File: src/rtl/imem_program_loader_if.sv
// Word stream into the instruction-memory loader: valid/ready handshake with
// an address-jump qualifier and an end-of-program marker.
interface imem_program_loader_if;
    logic        in_valid;
    logic        in_ready;
    logic [31:0] in_data;
    logic        in_set_addr;
    logic        in_last;

    modport master (output in_valid, in_data, in_set_addr, in_last, input in_ready);
    modport slave  (input in_valid, in_data, in_set_addr, in_last, output in_ready);
endinterface

File: src/rtl/imem_program_loader.sv
// Boot loader turning a word stream into the cpu instruction-initialize write sequence.
// Optional build macro LOADER_CHECKSUM_EN: the in_last data record is an XOR checksum.
module imem_program_loader #(
    parameter int BASE_ADDR   = 0,
    parameter int HOLD_CYCLES = 2,
    parameter int IMEM_BYTES  = 1024
) (
    input  logic                         clk,
    input  logic                         rst,
    input  logic                         start,
    imem_program_loader_if.slave         in_if,
    output logic                         initialize,
    output logic [31:0]                  instruction_initialize_address,
    output logic [31:0]                  instruction_initialize_data,
    output logic                         cpu_rst,
    output logic                         done,
    output logic                         error,
    output logic [15:0]                  word_count
);

    typedef enum logic [2:0] {
        S_IDLE, S_LOAD, S_HOLD, S_FINISH, S_RUN, S_ERROR
    } state_t;

    localparam logic [31:0] BASE_W    = 32'(BASE_ADDR);
    localparam logic [31:0] IMEM_W    = 32'(IMEM_BYTES);
    localparam logic [15:0] HOLD_LAST = 16'(HOLD_CYCLES - 1);

    state_t      state_q, state_d;
    logic [31:0] ptr_q, ptr_d;
    logic [31:0] addr_q, addr_d;
    logic [31:0] data_q, data_d;
    logic [15:0] wc_q, wc_d;
    logic [15:0] hold_cnt_q, hold_cnt_d;
    logic        last_q, last_d;
    logic        error_q, error_d;
`ifdef LOADER_CHECKSUM_EN
    logic [31:0] csum_q, csum_d;
`endif

    always_comb begin
        state_d    = state_q;
        ptr_d      = ptr_q;
        addr_d     = addr_q;
        data_d     = data_q;
        wc_d       = wc_q;
        hold_cnt_d = hold_cnt_q;
        last_d     = last_q;
        error_d    = error_q;
`ifdef LOADER_CHECKSUM_EN
        csum_d     = csum_q;
`endif
        case (state_q)
            S_IDLE, S_RUN, S_ERROR: begin
                if (start) begin
                    state_d = S_LOAD;
                    ptr_d   = BASE_W;
                    wc_d    = 16'd0;
                    error_d = 1'b0;
`ifdef LOADER_CHECKSUM_EN
                    csum_d  = 32'd0;
`endif
                end
            end
            S_LOAD: begin
                if (in_if.in_valid) begin
                    if (in_if.in_set_addr) begin
                        if (in_if.in_data[1:0] != 2'b00 || in_if.in_data >= IMEM_W) begin
                            state_d = S_ERROR;
`ifdef LOADER_CHECKSUM_EN
                        end else if (in_if.in_last) begin
                            // A jump cannot end the program: the checksum record is missing.
                            state_d = S_ERROR;
`endif
                        end else begin
                            ptr_d = in_if.in_data;
                            if (in_if.in_last) state_d = S_FINISH;
                        end
                    end else begin
`ifdef LOADER_CHECKSUM_EN
                        if (in_if.in_last) begin
                            state_d = (csum_q == in_if.in_data) ? S_FINISH : S_ERROR;
                        end else
`endif
                        if (ptr_q >= IMEM_W) begin
                            state_d = S_ERROR;
                        end else begin
                            addr_d     = ptr_q;
                            data_d     = in_if.in_data;
                            last_d     = in_if.in_last;
                            hold_cnt_d = 16'd0;
                            state_d    = S_HOLD;
`ifdef LOADER_CHECKSUM_EN
                            csum_d     = csum_q ^ in_if.in_data;
`endif
                        end
                    end
                end
            end
            S_HOLD: begin
                if (hold_cnt_q == HOLD_LAST) begin
                    ptr_d   = ptr_q + 32'd4;
                    wc_d    = wc_q + 16'd1;
                    state_d = last_q ? S_FINISH : S_LOAD;
                end else begin
                    hold_cnt_d = hold_cnt_q + 16'd1;
                end
            end
            S_FINISH: state_d = S_RUN;
            default:  state_d = S_IDLE;
        endcase
        if (state_d == S_ERROR) error_d = 1'b1;
    end

    always_ff @(posedge clk or negedge rst) begin
        if (!rst) begin
            state_q    <= S_IDLE;
            ptr_q      <= BASE_W;
            addr_q     <= 32'd0;
            data_q     <= 32'd0;
            wc_q       <= 16'd0;
            hold_cnt_q <= 16'd0;
            last_q     <= 1'b0;
            error_q    <= 1'b0;
`ifdef LOADER_CHECKSUM_EN
            csum_q     <= 32'd0;
`endif
        end else begin
            state_q    <= state_d;
            ptr_q      <= ptr_d;
            addr_q     <= addr_d;
            data_q     <= data_d;
            wc_q       <= wc_d;
            hold_cnt_q <= hold_cnt_d;
            last_q     <= last_d;
            error_q    <= error_d;
`ifdef LOADER_CHECKSUM_EN
            csum_q     <= csum_d;
`endif
        end
    end

    // FINISH drops initialize while cpu_rst is still high so the memory leaves init mode first.
    assign initialize                     = (state_q == S_LOAD) || (state_q == S_HOLD);
    assign in_if.in_ready                 = (state_q == S_LOAD);
    assign cpu_rst                        = (state_q != S_RUN);
    assign done                           = (state_q == S_RUN);
    assign error                          = error_q;
    assign word_count                     = wc_q;
    assign instruction_initialize_address = addr_q;
    assign instruction_initialize_data    = data_q;

endmodule

File: src/flat_wrapper.sv
// flat-port wrapper written by rule: the top's interface ports become plain ports
module imem_program_loader_flat 
#(
    parameter int BASE_ADDR   = 0,
    parameter int HOLD_CYCLES = 2,
    parameter int IMEM_BYTES  = 1024
)
  (clk, rst, start, initialize, instruction_initialize_address, instruction_initialize_data, cpu_rst, done, error, word_count, in_if_in_valid, in_if_in_data, in_if_in_set_addr, in_if_in_last, in_if_in_ready);
  imem_program_loader_if in_if_i ();
  input  logic clk;
  input  logic rst;
  input  logic start;
  output logic initialize;
  output logic [31:0] instruction_initialize_address;
  output logic [31:0] instruction_initialize_data;
  output logic cpu_rst;
  output logic done;
  output logic error;
  output logic [15:0] word_count;
  input wire logic [$bits(in_if_i.in_valid)-1:0] in_if_in_valid;
  input wire logic [$bits(in_if_i.in_data)-1:0] in_if_in_data;
  input wire logic [$bits(in_if_i.in_set_addr)-1:0] in_if_in_set_addr;
  input wire logic [$bits(in_if_i.in_last)-1:0] in_if_in_last;
  output wire logic [$bits(in_if_i.in_ready)-1:0] in_if_in_ready;
  assign in_if_i.in_valid = in_if_in_valid;
  assign in_if_i.in_data = in_if_in_data;
  assign in_if_i.in_set_addr = in_if_in_set_addr;
  assign in_if_i.in_last = in_if_in_last;
  assign in_if_in_ready = in_if_i.in_ready;
  imem_program_loader #(.BASE_ADDR(BASE_ADDR), .HOLD_CYCLES(HOLD_CYCLES), .IMEM_BYTES(IMEM_BYTES)) u_core (.clk(clk), .rst(rst), .start(start), .in_if(in_if_i), .initialize(initialize), .instruction_initialize_address(instruction_initialize_address), .instruction_initialize_data(instruction_initialize_data), .cpu_rst(cpu_rst), .done(done), .error(error), .word_count(word_count));
endmodule
File: config.mk
export PLATFORM = ihp-sg13g2
export DESIGN_NAME = imem_program_loader_flat
export DESIGN_NICKNAME = d
export VERILOG_FILES = /design/src/rtl/imem_program_loader_if.sv /design/src/rtl/imem_program_loader.sv /design/src/flat_wrapper.sv
export SDC_FILE = /design/constraint.sdc
export NUM_CORES = 1
export LEC_CHECK = 0
export BUFFER_PORTS_ARGS = -buffer_cell sg13g2_buf_2
export CAP_MARGIN = 20
export CELL_PAD_IN_SITES_DETAIL_PLACEMENT = 1
export CELL_PAD_IN_SITES_GLOBAL_PLACEMENT = 2
export CORE_MARGIN = 22
export CORE_UTILIZATION = 35
export CTS_BUF_LIST = sg13g2_buf_4
export DETAILED_ROUTE_END_ITERATION = 8
export PLACE_DENSITY = 0.84
export SLEW_MARGIN = 10
export SYNTH_ARGS = -nofsm -noshare
export SYNTH_HDL_FRONTEND = slang
export SYNTH_SLANG_ARGS = --single-unit
File: constraint.sdc
create_clock -name clk -period 1.2 [get_ports clk]
set_input_delay 0.06 -clock clk [delete_from_list [all_inputs] [get_ports clk]]
set_output_delay 0.06 -clock clk [all_outputs]
set_load 0.05 [all_outputs]
# == Word level (Yosys, flattened, before mapping) ==
# Cells that the tools add are included.
# word_totals
register_bits,133
inputBits,38
output_inout_bits,85
wordCells,72
# classes
n_addsub,3
magnitude_cmp,2
n_eq_ne,16
mux,26
bitwise,2
n_reduce_logical,15
# ops
op,n
32-bit two-way mux,5
16-bit two-way mux,6
32-bit one-hot mux with 3 select lines,1
32-bit by 11-bit >= comparator with 1-bit output (second input constant),2
16-bit one-hot mux with 2 select lines,2
16-bit by 1-bit adder with 16-bit output (second input constant),2
32-bit by 3-bit adder with 32-bit output (second input constant),1
3-bit two-way mux,7
16-bit by 1-bit == test with 1-bit output (second input constant),1
2-bit inequality test (second input constant),7
3-bit one-hot mux with 4 select lines,1
2-bit nonzero test,5
3-bit == test (second input constant),3
3-bit by 2-bit == test with 1-bit output (second input constant),2
6-bit AND reduction,1
5-bit AND reduction,1
4-bit AND reduction,1
3-bit by 1-bit == test with 1-bit output (second input constant),1
3-bit logical NOT,1
1-bit two-way mux,3
3-bit inequality test (second input constant),1
3-bit AND reduction,1
3-bit nonzero test,1
3-bit OR reduction,1
other kinds (5),7

# == Depth between registers and ports, before layout ==
# Gate-level depths: netlist of run 1.
# logic_depth
ltp_word,9
ltp_mapped,9
depth_no_buf,6

# == Worst setup path after synthesis of run 1 ==
# No wires, ideal clock.
# synth_timing
path_kind,flip-flop to flip-flop
start,"reg u_core.wc_q[5], in the netlist u_core.word_count[5]"
end,"reg u_core.wc_q[15], in the netlist u_core.word_count[15]"
setup_time_ns,0.117
t_arrival_ns,1.202
required_ns,1.083
setup_slack_ns,-0.119
stages_incl_launch_ff,8
cell_sequence,dfrbpq_1 > nand4_1 > nor3_1 > and2_1 > o21ai_1 > buf_2 > or4_1 > nand2_1
# synth_between
elab_chain_len,3
# synth_lines
element,line_no,text
start: declaration,imem_program_loader.sv:33,"logic [15:0] wc_q, wc_d;"
start signal: assignment,imem_program_loader.sv:133,wc_q <= wc_d;
16-bit by 1-bit adder with 16-bit output,imem_program_loader.sv:103,wc_d = wc_q + 16'd1;
16-bit two-way mux,imem_program_loader.sv:101,if (hold_cnt_q == HOLD_LAST) begin
16-bit one-hot mux with 2 select lines,imem_program_loader.sv:53,case (state_q)
# No other way between the ends. The select of a mux whose other input is x is not followed.
# A chain may end at the register's enable or synchronous reset.

# == Worst setup path in the final report of run 1 ==
# layout_timing
start,reg u_core.hold_cnt_q[9]
end,reg u_core.ptr_q[16]
# layout_between
elab_chain_len,3
# layout_lines
element,line_no,text
start: declaration,imem_program_loader.sv:34,"logic [15:0] hold_cnt_q, hold_cnt_d;"
start signal: assignment,imem_program_loader.sv:134,hold_cnt_q <= hold_cnt_d;
16-bit by 1-bit == test with 1-bit output,imem_program_loader.sv:101,
2-bit by 1-bit inequality test with 1-bit output (no source line),-,
6-bit AND reduction (no source line),-,
end signal: assignment,imem_program_loader.sv:130,ptr_q <= ptr_d;
end: declaration,imem_program_loader.sv:30,"logic [31:0] ptr_q, ptr_d;"
# No other way between the ends.

==> results of run 1 <==
final cells by class:
class | instances | area, µm²
flip-flops and latches | 133 | 6565
clock buffers | 49 | 711.2
repair buffers | 408 | 4890
fillers | 2058 | 14780
inverters | 26 | 145.2
multi-input cells | 407 | 4768
clock inverters | 7 | 38.10
routing by layer:
metal | track usage (%) | part of all wire (%) | vias up
Metal3 | 11.09 | 33 | 448
Metal4 | 0.4535 | 10 | 13
Metal1 | - | - | 3062
Metal2 | 25.19 | 57 | 3428
Metal5 | 0 | 0.23 | -
state kept, by name (all words and copies together), names as in the netlist:
register / flops
u_core.state_q: 3
u_core.word_count: 16
u_core.last_q: 1
u_core.instruction_initialize_address: 32
u_core.error: 1
u_core.instruction_initialize_data: 32
u_core.ptr_q: 32
u_core.hold_cnt_q: 16
stage by stage:
stage	utilization, %	power, mW	worst slack [ns]
2_1_floorplan	-	10.95	-0.04420
3_3_place_gp	43.42	12.64	-0.3428
3_5_place_dp	43.46	12.84	-0.4353
4_1_cts	50.05	16.25	-0.1590
5_1_grt	53.67	18.48	-0.4373
6_report	53.67	17.92	-0.3473
worst max-delay path, delay by kind of cell (launching register included):
kind | cells | cell delay, ns
flops | 1 | 0.19
compound gates | 2 | 0.32
buf+inv | 3 | 0.34
simple gates | 4 | 0.53
synthesized netlist by cell type, drive strengths merged:
| master | n |
|---|---|
| nand2 | 41 |
| nor2b | 37 |
| or3 | 7 |
| nor3 | 18 |
| and3 | 8 |
| and2 | 14 |
| nand2b | 10 |
| buf | 34 |
| xnor2 | 10 |
| nand3 | 26 |
| nand4 | 16 |
| or4 | 3 |
| inv | 26 |
| or2 | 6 |
| a221oi | 1 |
| and4 | 4 |
| dfrbpq | 133 |
| a21oi | 18 |
| a21o | 20 |
| nand3b | 1 |
| o21ai | 36 |
| mux2 | 43 |
| nor2 | 39 |
| xor2 | 11 |
| nor4 | 23 |
| a22oi | 15 |
worst paths after layout:
check                                                                from                                        end  slack [ns]  cells after the start
worst max-delay path                                 u_core.hold_cnt_q[9]                           u_core.ptr_q[16]       -0.35                      9
worst min-delay path                                     in_if_in_data[3]      u_core.instruction_initialize_data[3]        0.23                      3
worst max register to register                       u_core.hold_cnt_q[9]                           u_core.ptr_q[16]       -0.35                      9
worst min register to register  u_core.instruction_initialize_address[22]  u_core.instruction_initialize_address[22]        0.27                      1
max in group asynchronous                                             rst     u_core.instruction_initialize_data[11]        0.39                      5
min in group asynchronous                                             rst                           u_core.ptr_q[19]        0.33                      2
cell families (layout without fill, tap and decap cells):
| family | after synthesis | count (layout) |
|---|---|---|
| AND/OR/NAND/NOR | 253 | 253 |
| flip-flops | 133 | 133 |
| AO/OA/AOI/OAI | 90 | 90 |
| buffers and inverters | 60 | 490 |
| multiplexers | 43 | 43 |
| XOR/XNOR | 21 | 21 |
repair_timing:
item                                    4_1_cts  5_1_grt
resized for setup                            87      149
hold endpoints to repair                     48        0
endpoints found under the setup margin      131      135
pin swaps                                    29       67
setup buffers                                25       35
hold buffers                                 36        0
power by group through the flow:
stage	Sequential (mW)	Clock [mW]	Combinational (mW)
2_1_floorplan	9.04	0	1.91
3_3_place_gp	7.95	0	4.69
3_5_place_dp	7.98	0	4.85
4_1_cts	7.94	2.75	5.56
5_1_grt	8.14	3.09	7.24
6_report	8.08	2.88	6.95
==> reports/qor.yml, run 1 <==
status:
  status: "finished, violations left"
  violations: "fanout limit, setup timing"
cells_and_area:
  n_antenna_cell: 0
  final_cell_mix: "buf_2, buf_1, dfrbpq_1, buf_4, mux2_1"
  finalInstanceArea_um2: 17120
  layout.nets: 1063
  area_growth_pct: 51.06
  final_common_cell: "buf_2"
  drive_gt1_share_pct: 37.48
  layout.cells.non_filler: 1030
logic_synthesis:
  postSynthRegisterBits: 133
  synth_mux_area_share_pct: 6.886
  ys_warn_count: 1
  synth_xor_area_share_pct: 2.690
  synth_comb_area_leader: "simple AND/OR/NAND/NOR gates"
  yosysTopAreaCellShare_pct: 57.50
  synth_cell_types: 32
  synth_top_cell_by_area: "dfrbpq_1"
  synth.avg_cell_area_um2: 18.88
  synth_area_um2: 11330
  syn_inst: 600
  synth_nets: 638
  synth-simple-area-share_pct: 20.75
  ys_seq_area_share_pct: 57.50
  synth_compound_area_share_pct: 8.130
  synth_area_leaders: "dfrbpq_1, mux2_1, nor2b_1"
route:
  num_vias: 6951
  wire_per_inst_um: 38.54
  wl_um: 39700
  viasPerCell: 6.749
  wl_metal4_um: 4019
  drtIter0Drc: 656
  wl_metal2_um: 22620
  route.detailed.drc: 0
  metal3WireLength_um: 12960
  firstDrtPassIters: 7
  ant_nets: 0
timing:
  min_period_ns: 1.547
  max_slew_margin_pct: 86.56
  rsz0062_at_grt: "yes"
  worst_slack_ns: -0.3473
  tns_ns: -31.40
  finalClockSkew_ns: 0.02714
  setup_viol: 133
  tightest_slew_ns: 0.3370
  period_share_pct: 128.9
  timing.final.hold_violations: 0
  fmax_mhz: 646.3
  hold_ws_ns: 0.2301
  drv_fanout: 1
  slew_violations: 0
grt:
  grt_max_degree: 17
  antenna_found_initial: 1
  grt_pass1_vias: 6476
  track_usage_pct: 8.755
  overflow: 0
  grt_pass1_wl_um: 50150
critical_path:
  path_max_fanout: 6
  crit_type: "flop to flop"
  cp-start-kind: "flop"
  crit_arrival_ns: 1.78
  crit_chain: "nor4_2, and4_1, nand3_1, a22oi_1, buf_4, buf_8, buf_8, nor2_1, a221oi_1"
  crit_path_frequent_cell: "buf_8"
  slowest_delay_ns: 0.22
  crit_required_ns: 1.43
  crit_slowest_cell: "and4_1"
  endpoint_kind: "flop"
placement:
  numPortBuffers: 122
  placed_area_um2: 13860
  place_hpwl_um: 22760
  dp.cells: 884
  gp_congestion: 0.5296
clocking:
  clk_latency_ns: 0.41
  cts_made_buffers: 49
  cts_root_buffer: "buf_4"
  h-tree-depth: 5
  cts_tree: "done"
  clk_path_buf_depth: 3
  cts_sinks: 133
  path_clk_slew_ns: 0.05
pwr:
  internal_power_mw: 12.30
  power.net_switching_mw: 5.612
  power_frac_clock_pct: 16.1
  power_density_nw_per_um2: 1047
  p_leak_nw: 958.5
  pwr-share-seq_pct: 45.1
  ir_worst_vdd_mv: 10.52
  swShare_pct: 31.32
  combPwrFrac_pct: 38.8
floorplanning:
  die_h_um: 223.9
  dieArea_um2: 50140
  pin_count: 123
  fp.coreArea_um2: 31890
  start_util_pct: 35.53
  die_x_um: 223.9
  core.rowCount: 47
  taps: 0
job:
  maxCapViolations: 0
min_path:
  hold_class: "primary input to flop"
(Power assumes the default switching activity.)
==> run 2: changes to the inputs <==
--- a/config.mk
+++ b/config.mk
@@ -9,11 +9,13 @@
 export CAP_MARGIN = 20
 export CELL_PAD_IN_SITES_DETAIL_PLACEMENT = 1
 export CELL_PAD_IN_SITES_GLOBAL_PLACEMENT = 2
+export CORE_ASPECT_RATIO = 1.1
 export CORE_MARGIN = 22
 export CORE_UTILIZATION = 35
 export CTS_BUF_LIST = sg13g2_buf_4
 export DETAILED_ROUTE_END_ITERATION = 8
 export PLACE_DENSITY = 0.84
+export REMOVE_ABC_BUFFERS = 1
 export SLEW_MARGIN = 10
 export SYNTH_ARGS = -nofsm -noshare
 export SYNTH_HDL_FRONTEND = slang
==> run 2 against run 1 <==
Combinational power decreased by 3.3%. The flow still finishes with violations (fanout limit, setup timing). Cell area increased by 0.86%. Sequential share of layout area decreased by 0.47 points. Sequential power decreased by 1%. Sequential cell count unchanged. Highest routed layer unchanged. Power decreased by 2.7%. Clock-buffer cell count unchanged. First-iteration DRC count decreased by 47%. Critical path depth unchanged. Wire length decreased by 18%. Non-clock buffer count increased by 4. Cell count increased by 0.19%.
==> reports/qor.yml, run 2 (synthesis gave the netlist of run 1 again) <==
placement:
  placed_area_um2: 14020
  gp_congestion: 0.5794
  pre_cts_ws_ns: -0.4048
  numPortBuffers: 122
  place_hpwl_um: 21940
clocking:
  path_clk_slew_ns: 0.04
  h-tree-depth: 5
  clk_latency_ns: 0.39
  cts_made_buffers: 49
  cts_root_buffer: "buf_4"
  cts_sinks: 133
  clk_path_buf_depth: 3
  cts_tree: "done"
critical_path:
  slowest_delay_ns: 0.20
  cp-start-kind: "flop"
  critical_path_buf_inv_count: 3
  endpoint_kind: "flop"
  crit_required_ns: 1.47
  crit_arrival_ns: 1.82
  crit_slowest_cell: "dfrbpq_1"
  path_max_fanout: 3
  crit_type: "flop to flop"
  crit_chain: "nor4_2, and4_1, nand3_1, buf_4, a22oi_1, buf_2, buf_8, o21ai_1, a21o_1"
  critical_path.top_delay_family: "simple AND/OR/NAND/NOR gates"
timing:
  period_share_pct: 128.6
  max_slew_margin_pct: 88.41
  tightest_slew_ns: 0.2906
  finalClockSkew_ns: 0.01309
  fmax_mhz: 648.1
  timing.final.hold_violations: 0
  rsz0062_at_grt: "yes"
  min_period_ns: 1.543
  worst_slack_ns: -0.3430
  slew_violations: 0
  drv_fanout: 1
  setup_viol: 128
pwr:
  power_density_nw_per_um2: 1009
  pwr-share-seq_pct: 45.9
  internal_power_mw: 12.35
  combPwrFrac_pct: 38.5
  power_frac_clock_pct: 15.5
  p_leak_nw: 949.6
  power.net_switching_mw: 5.077
  swShare_pct: 29.13
  ir_worst_vdd_mv: 18.27
grt:
  track_usage_pct: 8.327
  grt_pass1_wl_um: 47350
  antenna_found_initial: 0
  grt_pass1_vias: 6454
  grt_max_degree: 17
  overflow: 0
cells_and_area:
  final_cell_mix: "buf_1, buf_2, dfrbpq_1, buf_4, mux2_1"
  register_area_um2: 6539
  multiInputGateArea_um2: 4774
  area_growth_pct: 52.36
  drive_gt1_share_pct: 35.56
  layout.nets: 1067
  nFillCells: 2035
  finalInstanceArea_um2: 17260
  n_antenna_cell: 0
  final_common_cell: "buf_1"
status:
  violations: "fanout limit, setup timing"
  status: "finished, violations left"
floorplanning:
  die_h_um: 232.7
  taps: 0
  dieArea_um2: 50160
  core.rowCount: 49
  pin_count: 123
  start_util_pct: 35.70
  fp.coreArea_um2: 31740
  die_x_um: 215.6
job:
  maxCapViolations: 0
route:
  ant_nets: 0
  wl_um: 32500
  route.detailed.drc: 0
  num_vias: 6194
  viasPerCell: 6.002
  drtIter0Drc: 348
  firstDrtPassIters: 5
  wire_per_inst_um: 31.49
min_path:
  hold_class: "primary input to flop"
==> run 2: cell count changes in the layout (fill, tap and decap cells not counted), moves of 6 or more <==
cell      previous run  this run
buf_16              17        25
buf_1              151       159
dfrbpq_1           106       120
buf_8               35        29
dfrbpq_2            27        13
buf_4               63        56
==> run 2: repair_timing <==
action / CTS / global route
resized for setup: 129 / 98
setup buffers: 28 / 34
hold endpoints to repair: 45 / 0
setup endpoints to repair: 136 / 135
pin swaps: 48 / 40
cloned: 0 / 0
hold buffers: 35 / 0
==> run 2: layer usage <==
layer   vias to the layer above  track usage, %  wire (µm)
Metal5                        -               0         30
Metal4                        7          0.4822        915
Metal3                      133           12.09      13090
Metal2                     2975           21.77      18470
Metal1                     3079               -          -
==> run 2: tightest hold or removal path, cell delays in order <==
cell,delay [ns]
buf_2,0.06
inv_1,0.05
a22oi_1,0.08
o21ai_1,0.08
buf_1,0.08
==> run 2: through the flow <==
stage	utilization, %	hold slack, ns	power, mW	setup TNS, ns	cells
2_1_floorplan	-	0.1570	10.89	-275.58	566
3_3_place_gp	44.18	0.2584	12.73	-26.30	893
3_5_place_dp	44.18	0.2650	12.93	-25.69	893
4_1_cts	52.16	0.01690	16.83	-14.91	1009
5_1_grt	54.39	0.02517	18.13	-30.96	1032
6_report	54.39	0.04366	17.43	-22.48	1032
==> run 2: path summary, 6_finish.rpt <==
kind | slack, ns | to | start | depth (start not counted)
worst max-delay path | -0.34 | u_core.ptr_q[7] | u_core.hold_cnt_q[9] | 9
worst min-delay path | 0.04 | u_core.state_q[2] | start | 5
worst max register to register | -0.34 | u_core.ptr_q[7] | u_core.hold_cnt_q[9] | 9
worst min register to register | 0.27 | u_core.instruction_initialize_address[17] | u_core.instruction_initialize_address[17] | 1
max in group asynchronous | 0.30 | u_core.instruction_initialize_address[17] | rst | 4
min in group asynchronous | 0.34 | u_core.instruction_initialize_address[31] | rst | 2
==> run 2: area by class of cell <==
type                            instances  share of cell area [%]
Clock buffer                           49                   4.120
Clock inverter                          5                  0.1576
Inverter                               26                  0.8303
Multi-Input combinational cell        407                   27.65
Sequential cell                       133                   37.88
Timing Repair Buffer                  412                   29.36
==> run 2: power by group through the flow <==
stage | clock network (mW) | logic, mW | registers (mW)
floorplan | 0 | 1.83 | 9.06
global placement | 0 | 4.78 | 7.96
detailed placement | 0 | 4.94 | 7.99
CTS | 2.72 | 6.15 | 7.96
global route | 2.97 | 7.07 | 8.08
finish | 2.71 | 6.72 | 8.00
==> run 3: changes to the inputs <==
==> constraint.sdc (replaced) <==
create_clock -name clk -period 1.32 [get_ports clk]
set_input_delay 0.066 -clock clk [delete_from_list [all_inputs] [get_ports clk]]
set_output_delay 0.066 -clock clk [all_outputs]
set_load 0.05 [all_outputs]
==> run 3 against run 2 <==
The run still ends with fanout limit, setup timing unresolved. Non-clock buffer count shrank 61. Worst hold slack gained 0.0014 ns. First-iteration DRC count shrank 40%. Largest cell class unchanged. Power is 12% lower. Sequential power fell by 9.0%. Critical endpoint is now u_core.ptr_q[4]. Critical path depth down 1. Sequential cell count stayed put. Register-to-register slack better by 0.23 ns.
==> reports/qor.yml, run 3 (synthesis gave the netlist of run 1 again) <==
status:
  status: "finished, violations left"
  violations: "fanout limit, setup timing"
cells_and_area:
  final_common_cell: "buf_2"
  layout.cells.non_filler: 971
  area_growth_pct: 43.04
  n_antenna_cell: 0
  fin_util_pct: 51.07
  drive_gt1_share_pct: 31.72
  layout.nets: 1006
  final_cell_mix: "buf_2, buf_1, dfrbpq_1, buf_4, mux2_1"
placement:
  dp.cells: 863
  numPortBuffers: 122
  place_hpwl_um: 22130
  gp_congestion: 0.5811
  pre_cts_ws_ns: -0.3507
min_path:
  hold_class: "primary input to flop"
timing:
  tightest_slew_ns: 0.2845
  max_slew_margin_pct: 88.65
  worst_slack_ns: -0.1126
  rsz0062_at_grt: "yes"
  drv_fanout: 1
  min_period_ns: 1.433
  fmax_mhz: 698.0
  slew_violations: 0
  finalClockSkew_ns: 0.02168
  timing.final.hold_violations: 0
  setup_viol: 102
  period_share_pct: 108.5
route:
  viasPerCell: 6.078
  metal3WireLength_um: 12620
  wl_um: 31310
  num_vias: 5902
  ant_nets: 0
  route.detailed.drc: 0
  wire_per_inst_um: 32.24
  wl_metal2_um: 17960
  firstDrtPassIters: 4
  drtIter0Drc: 209
  wl_metal4_um: 714
pwr:
  power_density_nw_per_um2: 943.2
  p_leak_nw: 1003
  ir_worst_vdd_mv: 11.74
critical_path:
  regToRegStartpoint: "u_core.hold_cnt_q[5]"
  crit_start: "u_core.hold_cnt_q[5]"
  worstReg2RegEnd: "u_core.ptr_q[4]"
  slowest_delay_ns: 0.19
  crit_chain: "nor4_2, and4_1, nand3_1, a22oi_1, buf_2, buf_8, nor2b_1, a21o_1"
  crit_type: "flop to flop"
  worstSetupEndpoint: "u_core.ptr_q[4]"
  reg2reg_setup_slack_ns: -0.11
  cp-start-kind: "flop"
  r2r_cells: 8
  endpoint_kind: "flop"
  crit_arrival_ns: 1.71
  crit_slowest_cell: "dfrbpq_2"
  crit_required_ns: 1.60
  path_max_fanout: 8
floorplanning:
  dieArea_um2: 50160
  die_x_um: 215.6
  fp.coreArea_um2: 31740
  taps: 0
  die_h_um: 232.7
  pin_count: 123
  core.rowCount: 49
  start_util_pct: 35.70
grt:
  overflow: 0
  track_usage_pct: 8.136
  grt_max_degree: 17
  grt_pass1_wl_um: 46320
  antenna_found_initial: 0
  grt_pass1_vias: 6272
job:
  maxCapViolations: 0
clocking:
  cts_made_buffers: 49
  path_clk_slew_ns: 0.04
  cts_sinks: 133
  cts_root_buffer: "buf_4"
  clk_latency_ns: 0.40
  cts_tree: "done"
  clk_path_buf_depth: 3
  h-tree-depth: 5
run 3: changes by cell type in the layout (fill, tap and decap cells not counted), moves of 4 or more:
cell      change
nand2_2       -9
buf_16        -8
buf_8        -11
nor2_2        -8
nand2_1       +9
nor2_1        +8
dfrbpq_1      +4
dfrbpq_2      -4
buf_2         -9
buf_1        -33
run 3: final cells by class:
| cell class | instances | area (µm²) |
|---|---|---|
| repair buffers | 351 | 4128 |
| multi-input cells | 407 | 4668 |
| inverters | 26 | 141.5 |
| clock buffers | 49 | 711.2 |
| fillers | 2070 | 15530 |
| clock inverters | 5 | 27.22 |
| flip-flops and latches | 133 | 6532 |
run 3: critical path, delay by kind of cell (launching register included):
| kind | cells | cell delay (ns) |
|---|---|---|
| and+or+nand+nor | 4 | 0.58 |
| AOI/OAI and AO/OA | 2 | 0.28 |
| buffers and inverters | 2 | 0.25 |
| DFF | 1 | 0.19 |
run 3: what timing repair did:
item,in CTS,in global routing
pin swaps,24,15
hold buffers,35,1
setup endpoints to repair,129,127
setup buffers,16,4
endpoints found under the hold margin,43,2
gates resized for setup,72,64
run 3: layer usage:
metal | share of wire [%] | track usage [%] | vias to the layer above
Metal1 | - | - | 2953
Metal2 | 57 | 21.71 | 2832
Metal3 | 40 | 11.79 | 113
Metal4 | 2.3 | 0.07013 | 4
Metal5 | 0.038 | 0 | -
run 3: worst min-delay path by stage:
| stage | from | endpoint | slack, ns | cells after the start |
|---|---|---|---|---|
| 6_report | in_if_in_data[10] | u_core.ptr_q[10] | 0.05 | 4 |
| 3_5_place_dp | in_if_in_data[13] | u_core.instruction_initialize_data[13] | 0.27 | 2 |
| 3_3_place_gp | in_if_in_data[25] | u_core.instruction_initialize_data[25] | 0.26 | 2 |
| 5_1_grt | in_if_in_data[10] | u_core.ptr_q[10] | 0.02 | 4 |
| 4_1_cts | rst | u_core.ptr_q[8] | 0.01 | 2 |
| 2_1_floorplan | rst | u_core.error | 0.16 | 0 |
run 3: stage by stage:
stage | hold slack, ns | instance area (µm²) | TNS [ns] | total power [mW]
floorplan | 0.1630 | 11020 | -260.29 | 9.898
global placement | 0.2623 | 13640 | -12.86 | 11.46
detailed placement | 0.2678 | 13660 | -18.92 | 11.63
CTS | 0.01108 | 15650 | -3.163 | 14.65
global route | 0.02121 | 16210 | -12.45 | 15.87
finish | 0.04505 | 16210 | -5.838 | 15.29
run 3: power breakdown:
group | switching, mW | total (mW) | internal (mW)
Clock | 1.11 | 2.48 | 1.36
Combinational | 2.94 | 5.53 | 2.58
Sequential | 0.431 | 7.28 | 6.85
